--- src/rtl/error_report_packer.sv ---
// rtl/error_report_packer.sv - captures flushed error entries and frames them as header/count/data/check bytes
// Build option ERR_PKT_CRC8_EN: check byte is CRC-8 (poly 0x07) instead of the additive sum.
module error_report_packer #(
  parameter int         DEPTH        = 8,
  parameter int         IDLE_TIMEOUT = 16,
  parameter logic [7:0] HEADER_BYTE  = 8'hE5
) (
  input  logic        sysClk,
  input  logic        rst,
  input  logic        in_report_req,
  output logic        out_start_flush_error_reg,
  input  logic [22:0] in_error_reg,
  input  logic        in_valid_error_reg,
  output logic [7:0]  out_byte,
  output logic        out_byte_valid,
  input  logic        in_byte_ready,
  output logic        out_busy,
  output logic        out_report_done
);
  localparam int         AW        = $clog2(DEPTH);
  localparam logic [6:0] DEPTH_C   = 7'(DEPTH);
  localparam logic [7:0] TIMEOUT_C = 8'(IDLE_TIMEOUT);

  typedef enum logic [2:0] {S_IDLE, S_FLUSH, S_HDR, S_CNT, S_DATA, S_CSUM, S_DONE} state_t;

  state_t      state_q, state_d;
  logic [6:0]  count_q, count_d;
  logic        overflow_q, overflow_d;
  logic [7:0]  csum_q, csum_d;
  logic [7:0]  timeout_q, timeout_d;
  logic        seen_q, seen_d;
  logic [6:0]  rd_idx_q, rd_idx_d;
  logic [1:0]  byte_sel_q, byte_sel_d;
  logic        wr_en;
  logic [7:0]  tx_byte;
  logic [7:0]  csum_next;
  logic [22:0] rd_entry;
  logic [22:0] mem_q [DEPTH];

  assign rd_entry = mem_q[rd_idx_q[AW-1:0]];

`ifdef ERR_PKT_CRC8_EN
  err_pkt_crc8_byte u_crc (
    .crc_in  (csum_q),
    .data_in (tx_byte),
    .crc_out (csum_next)
  );
`else
  assign csum_next = csum_q + tx_byte;
`endif

  // Byte mux is kept apart from the FSM so the checksum path has no false loop through it.
  always_comb begin
    tx_byte = 8'h00;
    case (state_q)
      S_HDR:  tx_byte = HEADER_BYTE;
      S_CNT:  tx_byte = {overflow_q, count_q};
      S_DATA: begin
        case (byte_sel_q)
          2'd0:    tx_byte = {1'b0, rd_entry[22:16]};
          2'd1:    tx_byte = rd_entry[15:8];
          default: tx_byte = rd_entry[7:0];
        endcase
      end
      S_CSUM: tx_byte = csum_q;
      default: tx_byte = 8'h00;
    endcase
  end

  assign out_byte       = tx_byte;
  assign out_byte_valid = (state_q == S_HDR) || (state_q == S_CNT) ||
                          (state_q == S_DATA) || (state_q == S_CSUM);

  always_comb begin
    state_d                   = state_q;
    count_d                   = count_q;
    overflow_d                = overflow_q;
    csum_d                    = csum_q;
    timeout_d                 = timeout_q;
    seen_d                    = seen_q;
    rd_idx_d                  = rd_idx_q;
    byte_sel_d                = byte_sel_q;
    wr_en                     = 1'b0;
    out_start_flush_error_reg = 1'b0;
    out_report_done           = 1'b0;
    out_busy                  = (state_q != S_IDLE);
    case (state_q)
      S_IDLE: begin
        if (in_report_req) begin
          state_d    = S_FLUSH;
          count_d    = 7'd0;
          overflow_d = 1'b0;
          csum_d     = 8'h00;
          timeout_d  = 8'h00;
          seen_d     = 1'b0;
        end
      end
      S_FLUSH: begin
        out_start_flush_error_reg = 1'b1;
        if (in_valid_error_reg) begin
          seen_d    = 1'b1;
          timeout_d = 8'h00;
          if (count_q == DEPTH_C) begin
            overflow_d = 1'b1;
          end else begin
            wr_en   = 1'b1;
            count_d = count_q + 7'd1;
          end
        end else if (seen_q || (timeout_q == TIMEOUT_C - 8'd1)) begin
          state_d = S_HDR;
        end else begin
          timeout_d = timeout_q + 8'd1;
        end
      end
      S_HDR: begin
        if (in_byte_ready) state_d = S_CNT;
      end
      S_CNT: begin
        if (in_byte_ready) begin
          csum_d     = csum_next;
          rd_idx_d   = 7'd0;
          byte_sel_d = 2'd0;
          state_d    = (count_q == 7'd0) ? S_CSUM : S_DATA;
        end
      end
      S_DATA: begin
        if (in_byte_ready) begin
          csum_d = csum_next;
          if (byte_sel_q == 2'd2) begin
            byte_sel_d = 2'd0;
            if (rd_idx_q == count_q - 7'd1) state_d = S_CSUM;
            else rd_idx_d = rd_idx_q + 7'd1;
          end else begin
            byte_sel_d = byte_sel_q + 2'd1;
          end
        end
      end
      S_CSUM: begin
        if (in_byte_ready) state_d = S_DONE;
      end
      S_DONE: begin
        out_report_done = 1'b1;
        state_d         = S_IDLE;
      end
      default: state_d = S_IDLE;
    endcase
  end

  always_ff @(posedge sysClk or posedge rst) begin
    if (rst) begin
      state_q    <= S_IDLE;
      count_q    <= 7'd0;
      overflow_q <= 1'b0;
      csum_q     <= 8'h00;
      timeout_q  <= 8'h00;
      seen_q     <= 1'b0;
      rd_idx_q   <= 7'd0;
      byte_sel_q <= 2'd0;
    end else begin
      state_q    <= state_d;
      count_q    <= count_d;
      overflow_q <= overflow_d;
      csum_q     <= csum_d;
      timeout_q  <= timeout_d;
      seen_q     <= seen_d;
      rd_idx_q   <= rd_idx_d;
      byte_sel_q <= byte_sel_d;
    end
  end

  // Entry storage needs no reset: only slots below count_q are ever read.
  always_ff @(posedge sysClk) begin
    if (wr_en) mem_q[count_q[AW-1:0]] <= in_error_reg;
  end
endmodule

`ifdef ERR_PKT_CRC8_EN
module err_pkt_crc8_byte (
  input  logic [7:0] crc_in,
  input  logic [7:0] data_in,
  output logic [7:0] crc_out
);
  always_comb begin
    crc_out = crc_in ^ data_in;
    for (int i = 0; i < 8; i++) begin
      crc_out = crc_out[7] ? ((crc_out << 1) ^ 8'h07) : (crc_out << 1);
    end
  end
endmodule
`endif
--- config.mk ---
export PLATFORM = asap7
export DESIGN_NAME = error_report_packer
export DESIGN_NICKNAME = d
export VERILOG_FILES = /design/src/rtl/error_report_packer.sv
export SDC_FILE = /design/constraint.sdc
export NUM_CORES = 1
export LEC_CHECK = 0
export ABC_AREA = 1
export BUFFER_PORTS_ARGS = -buffer_cell BUFx2_ASAP7_75t_R
export CELL_PAD_IN_SITES_DETAIL_PLACEMENT = 0
export CELL_PAD_IN_SITES_GLOBAL_PLACEMENT = 1
export CORE_MARGIN = 1
export CORE_UTILIZATION = 40
export CORNER = TC
export DETAILED_ROUTE_END_ITERATION = 10
export MAX_ROUTING_LAYER = M5
export PLACE_DENSITY = 0.67
export SYNTH_ARGS = -nofsm -noshare
export SYNTH_HDL_FRONTEND = slang
export SYNTH_HIERARCHICAL = 1
export SYNTH_MINIMUM_KEEP_SIZE = 0
export SYNTH_SLANG_ARGS = --single-unit
--- constraint.sdc ---
# times in ps, capacitances in fF
create_clock -name sysClk -period 948 [get_ports sysClk]
set_clock_uncertainty 20 [all_clocks]
set_input_delay 47.4 -clock sysClk [delete_from_list [all_inputs] [get_ports sysClk]]
set_output_delay 47.4 -clock sysClk [all_outputs]
set_load 2 [all_outputs]
==> impl_metrics.toml, run 1 <==
[synthesis]
synth_most_common_cell = "DFFHQNx1"
synth.avg_cell_area_um2 = 0.127
synth_seq_area_share_pct = 38.7
netlist_top_cells_count = "184 x DFFHQNx1, 169 x NAND2x1, 168 x NOR2x1"
synth_xor_area_share_pct = 1.94
synth_area_um2 = 175
synth-seq-cells = 221
synth_compound_area_share_pct = 28.8
synth_fa_ha_area_share_pct = 0.117
synthCells = 1375
synthFlopType = "DFFHQNx1"
synth_comb_area_leader = "compound AO/OA/AOI/OAI gates"
synth_top_cells_by_area = "DFFHQNx1 31%, NAND2x1 8.4%, NOR2x1 8.4%, OA21x2 8.3%, DFFASRHQNx1 8.0%"
yosys_warnings = 32
synth_top_area_share_pct = 30.6
synthSimpleGateAreaFrac_pct = 22.3
async_reset_ff_share_pct = 16.7
post-synth-top-area-cell = "DFFHQNx1"
ys_types = 45

[min_path]
worstHoldPathType = "input port to flop"

[routing]
drt_iter0_drc = 158
post-route-drc-count = 0
dr_total_vias = 11862
viasPerCell = 6.98
wl_per_cell_um = 2.25
drt_first_pass_iters = 4
antenna_left = 0
drt-total-wl_mm = 3.83

[clock_tree]
path_clk_slew_ps = 16
numClockSinks = 221
clock_latency_ps = 105
tritoncts = "done"
cts_buffers = 29
cts_max_level = 1
clk_path_buf_depth = 3
cts-root-buf = "BUFx4"

[floorplanning]
die_y_um = 22.9
fp.dieW_um = 22.9
die_area_um2 = 525
core-area_um2 = 433
num_io_pins = 40
initial_core_util_pct = 40.4
row_count = 77

[global_route]
grt_first_pass_wirelength_mm = 5.94
grt_max_degree = 79
grt_overflow = 0
grt_pass1_vias = 11025
grtUsageTotal_pct = 11.5

[sta]
hold_slack_ps = 7.66
fmax_ghz = 1.46
fin_crit_sh_pct = 72.2
tns_ps = 0
finalCriticalPeriod_ps = 685
relSlewSlack_pct = 28.2
setup_viol = 0
hold_viol = 0
worst_pin_slew_ps = 230
drv_slew = 0
rsz0062_at_grt = "no"

[worst_setup_path]
crit_type = "flop to primary output"
worst-endpoint-required_ps = 881
cp-start-kind = "flop"
end_kind = "primary output"
critPathMaxFanout = 78
critPathArrivalTime_ps = 617

[job]
maxCapViolCount = 0

[final_layout]
n_antenna_cell = 0
nFillCells = 2287
area_growth_pct = 10.0
drive_gt1_share_pct = 27.6
post-route-util_pct = 44.5
nNetsFinal = 1552

[pwr]
leakagePower_uw = 0.168
power.density_nw_per_um2 = 7050
ir_drop_mv = 2.67

[placement]
portBuffers = 39
gp_congestion = 0.606
dp_hpwl_mm = 2.35

[run_status]
status = "completed"
-- stage by stage --
step                      setup WS, ps  total power, uW  cells  instance area (um2)
final                              263             1360   1699                  193
after global placement             327             1120   1534                  177
after floorplan                    496             1060   1411                  177
after global routing               237             1410   1699                  193
after detailed placement           323             1120   1534                  177
after CTS                          287             1360   1693                  192
-- critical path, stage by stage, from the launching register on --
cell and delay [ps]:
DFFASRHQNx1 67, BUFx6f 51, INVx6 103, NOR2x2 66, AO221x1 48, OAI21x1 16
AOI21x1 11, INVx1 17, AO21x1 30, NAND2x1 17, BUFx2 25
-- sequential cells by signal, summed over array words and instances, names as in the netlist --
name	count
timeout_q	8
count_q	7
byte_sel_q	2
mem_q	184
seen_q	1
overflow_q	1
csum_q	8
state_q	3
rd_idx_q	7
-- final timing paths --
path                                endpoint  cells past startpoint  slack, ps             start
min in group asynchronous       timeout_q[3]                      6         10               rst
worst min register to register     csum_q[1]                      1         37         csum_q[1]
worst min-delay path            mem_q[4][15]                      5          8  in_error_reg[15]
worst max register to register     csum_q[4]                     16        296       rd_idx_q[0]
max in group asynchronous          csum_q[2]                      6        858               rst
worst max-delay path             out_byte[7]                     10        263       rd_idx_q[0]
-- layout by cell type, fill, tap and decap left out, drive strengths merged --
master	instances
AND4	3
AND5	1
OA22	4
OA21	142
NOR2	172
XOR2	18
OA211	3
AOI22	2
AO21	124
NAND3	4
OR2	6
FA	1
INV	146
DFFASRHQN	37
AO32	3
AOI211	9
OAI22	4
OR3	19
DFFHQN	184
AO221	1
AO22	1
AOI21	73
AND3	31
NAND2	174
TIEHI	37
XNOR2	3
OAI21	108
NOR3	3
BUF	213
AND2	19
-- report_power, final --
part | switching [uW] | total (uW) | internal (uW)
Sequential | 62.4 | 468 | 405
Clock | 105 | 236 | 131
Combinational | 364 | 656 | 292
-- logic make-up (layout without fill, tap and decap cells) --
logic type | Yosys count | count (layout)
other | 1 | 37
AOI/OAI and AO/OA | 474 | 474
xor gates and xnor gates | 21 | 21
and+or+nand+nor | 432 | 432
adders and majority gates | 1 | 1
DFF | 221 | 221
buffers and inverters | 225 | 359
-- cell type report --
class / count / area [um2] / area share, %
sequential: 221 / 67.7 / 35.1
tie: 37 / 1.62 / 0.840
tap: 154 / 4.49 / 2.33
multi-input combinational: 928 / 93.1 / 48.3
inverter: 143 / 6.47 / 3.36
clock inverter: 3 / 0.262 / 0.136
clock buffer: 50 / 6.87 / 3.56
timing repair buffer: 163 / 12.1 / 6.29
-- metal layers --
layer,vias to the layer above,routed length (um),GRT usage (%)
M1,4744,-,-
M2,6684,1640,21.1
M3,370,1890,18.4
M4,64,219,1.77
M5,0,77,1.36
M6,0,0,-
M7,-,0,-
-- what timing repair did --
action,in CTS,in global routing
hold endpoints to repair,231,11
setup buffers,0,0
hold buffers,106,6
gates resized for setup,0,0
(Power assumes the default switching activity.)
==> inputs of run 2 (changes only) <==
==> constraint.sdc (replaced) <==
# times in ps, capacitances in fF
create_clock -name sysClk -period 715 [get_ports sysClk]
set_clock_uncertainty 20 [all_clocks]
set_input_delay 35.75 -clock sysClk [delete_from_list [all_inputs] [get_ports sysClk]]
set_output_delay 35.75 -clock sysClk [all_outputs]
set_load 2 [all_outputs]
==> impl_metrics.toml, run 2 (synthesis gave the netlist of run 1 again) <==
[final_layout]
final_cell_mix = "184 x DFFHQNx1, 183 x BUFx2, 169 x NAND2x1"
largest_reg_flops = 184
post-route-util_pct = 45.0
nNetsFinal = 1581
n_antenna_cell = 0
area_growth_pct = 11.3
mostFrequentLayoutCell = "DFFHQNx1"
drive_gt1_share_pct = 28.6

[pwr]
switchingPower_uw = 705
ir_drop_mv = 3.40
power.density_nw_per_um2 = 9260
p_sw_share_pct = 39.1
internal_power_uw = 1100
leakagePower_uw = 0.171
seq_power_share_pct = 34.5
combPwrFrac_pct = 48.6
clock_power_share_pct = 17.0

[routing]
wl_per_cell_um = 2.24
drt_first_pass_iters = 4
antenna_left = 0
viasPerCell = 7.02
dr_total_vias = 12104
post-route-drc-count = 0
drt_iter0_drc = 163
drt-total-wl_mm = 3.86

[placement]
portBuffers = 39
dp_hpwl_mm = 2.41
gp_congestion = 0.609

[clock_tree]
cts_setup_buffers = 0
cts_max_level = 1
cts-root-buf = "BUFx4"
cts_buffers = 28
clk_path_buf_depth = 3
tritoncts = "done"
path_clk_slew_ps = 16
clock_latency_ps = 106
numClockSinks = 221

[min_path]
worstHoldPathType = "input port to async pin"

[global_route]
grt_overflow = 0
grtUsageTotal_pct = 11.5
grt_pass1_vias = 10934
grt_first_pass_wirelength_mm = 5.98
grt_max_degree = 65

[sta]
fin_crit_sh_pct = 79.2
tns_ps = 0
finalCriticalPeriod_ps = 566
fmax_ghz = 1.77
worst_pin_slew_ps = 221
setup_viol = 0
rsz0062_at_grt = "no"
relSlewSlack_pct = 30.9
hold_viol = 0
drv_slew = 0

[worst_setup_path]
worst-endpoint-required_ps = 659
critPathLaunch = "rd_idx_q[0]"
critPathMaxFanout = 64
path_delay_family = "buffers and inverters"
rr_worst_depth = 15
cp-start-kind = "flop"
cp_num_buf_inv = 3
worstReg2RegEnd = "csum_q[6]"
critPathArrivalTime_ps = 510
slowest_stage = "DFFASRHQNx1"
crit_type = "flop to primary output"
crit_path_cell_trace = "INVx6 -> NOR2x2 -> AO221x1 -> OAI21x1 -> AOI21x1 -> INVx1 -> AO21x1 -> NAND2x1 -> BUFx2"
r2r-start = "rd_idx_q[0]"
end_kind = "primary output"
slowest_delay_ps = 93
ff2ff_setup_slack_ps = 184

[floorplanning]
num_io_pins = 40
row_count = 77
initial_core_util_pct = 40.4
die_y_um = 22.9
core-area_um2 = 433
fp.dieW_um = 22.9
die_area_um2 = 525

[run_status]
status = "completed"

[job]
maxCapViolCount = 0
[run 2: cell count changes in the layout (fill, tap and decap cells not counted)]
cell and change:
BUFx10 +4, BUFx2 +22, BUFx3 +7, BUFx4f -8, BUFx6f +1, BUFx8 -1, CKINVDCx6p67 +1, INVx1 +1
INVx3 -2, INVx6 -1
[run 2: worst min-delay path, stage by stage]
cell   delay (ps)
BUFx2          15
BUFx2          17
BUFx2          17
BUFx2          17
INVx1           6
BUFx2          16
BUFx3          33
[run 2: power by group through the flow]
stage | Clock (uW) | Combinational (uW) | Sequential, uW
2_1_floorplan | 0 | 792 | 616
6_report | 306 | 876 | 622
3_5_place_dp | 0 | 859 | 634
3_3_place_gp | 0 | 857 | 634
5_1_grt | 324 | 923 | 628
4_1_cts | 311 | 880 | 622
[run 2: cell type report]
type / instances / area, um2
Inverter: 143 / 6.47
Sequential cell: 221 / 67.7
Tap cell: 154 / 4.49
Fill cell: 2335 / 239
Tie cell: 37 / 1.62
Timing Repair Buffer: 193 / 14.5
Clock buffer: 45 / 6.58
Multi-Input combinational cell: 928 / 93.1
Clock inverter: 2 / 0.394
[run 2: routing by layer]
| metal | track usage, % | wire length (um) | share of wire (%) | vias up |
|---|---|---|---|---|
| M5 | 1.39 | 78 | 2.0 | 0 |
| M7 | - | 0 | 0 | - |
| M6 | - | 0 | 0 | 0 |
| M2 | 22.5 | 1760 | 45 | 6803 |
| M3 | 17.6 | 1810 | 47 | 438 |
| M1 | - | - | - | 4797 |
| M4 | 1.50 | 211 | 5.5 | 66 |
[run 2: what timing repair did]
action                                  4_1_cts  5_1_grt
endpoints found under the setup margin        0        0
resized for setup                             0        0
hold buffers                                133        1
endpoints found under the hold margin       243        1
[run 2: metrics by stage]
step / power [uW] / setup slack [ps] / area (um2) / hold WS (ps) / instances
2_1_floorplan: 1410 / 263 / 177 / 23.9 / 1411
3_3_place_gp: 1490 / 193 / 178 / 36.0 / 1542
3_5_place_dp: 1490 / 185 / 178 / 37.0 / 1542
4_1_cts: 1810 / 150 / 195 / 1.55 / 1722
5_1_grt: 1880 / 124 / 195 / 0.689 / 1723
6_report: 1800 / 149 / 195 / 6.28 / 1723
[run 2: worst max path at each step]
stage,end,slack [ps],depth (start not counted)
6_report,out_byte[7],149,9
5_1_grt,out_byte[7],124,9
4_1_cts,out_byte[7],150,9
3_5_place_dp,csum_q[6],185,15
3_3_place_gp,csum_q[6],193,15
2_1_floorplan,csum_q[6],263,16
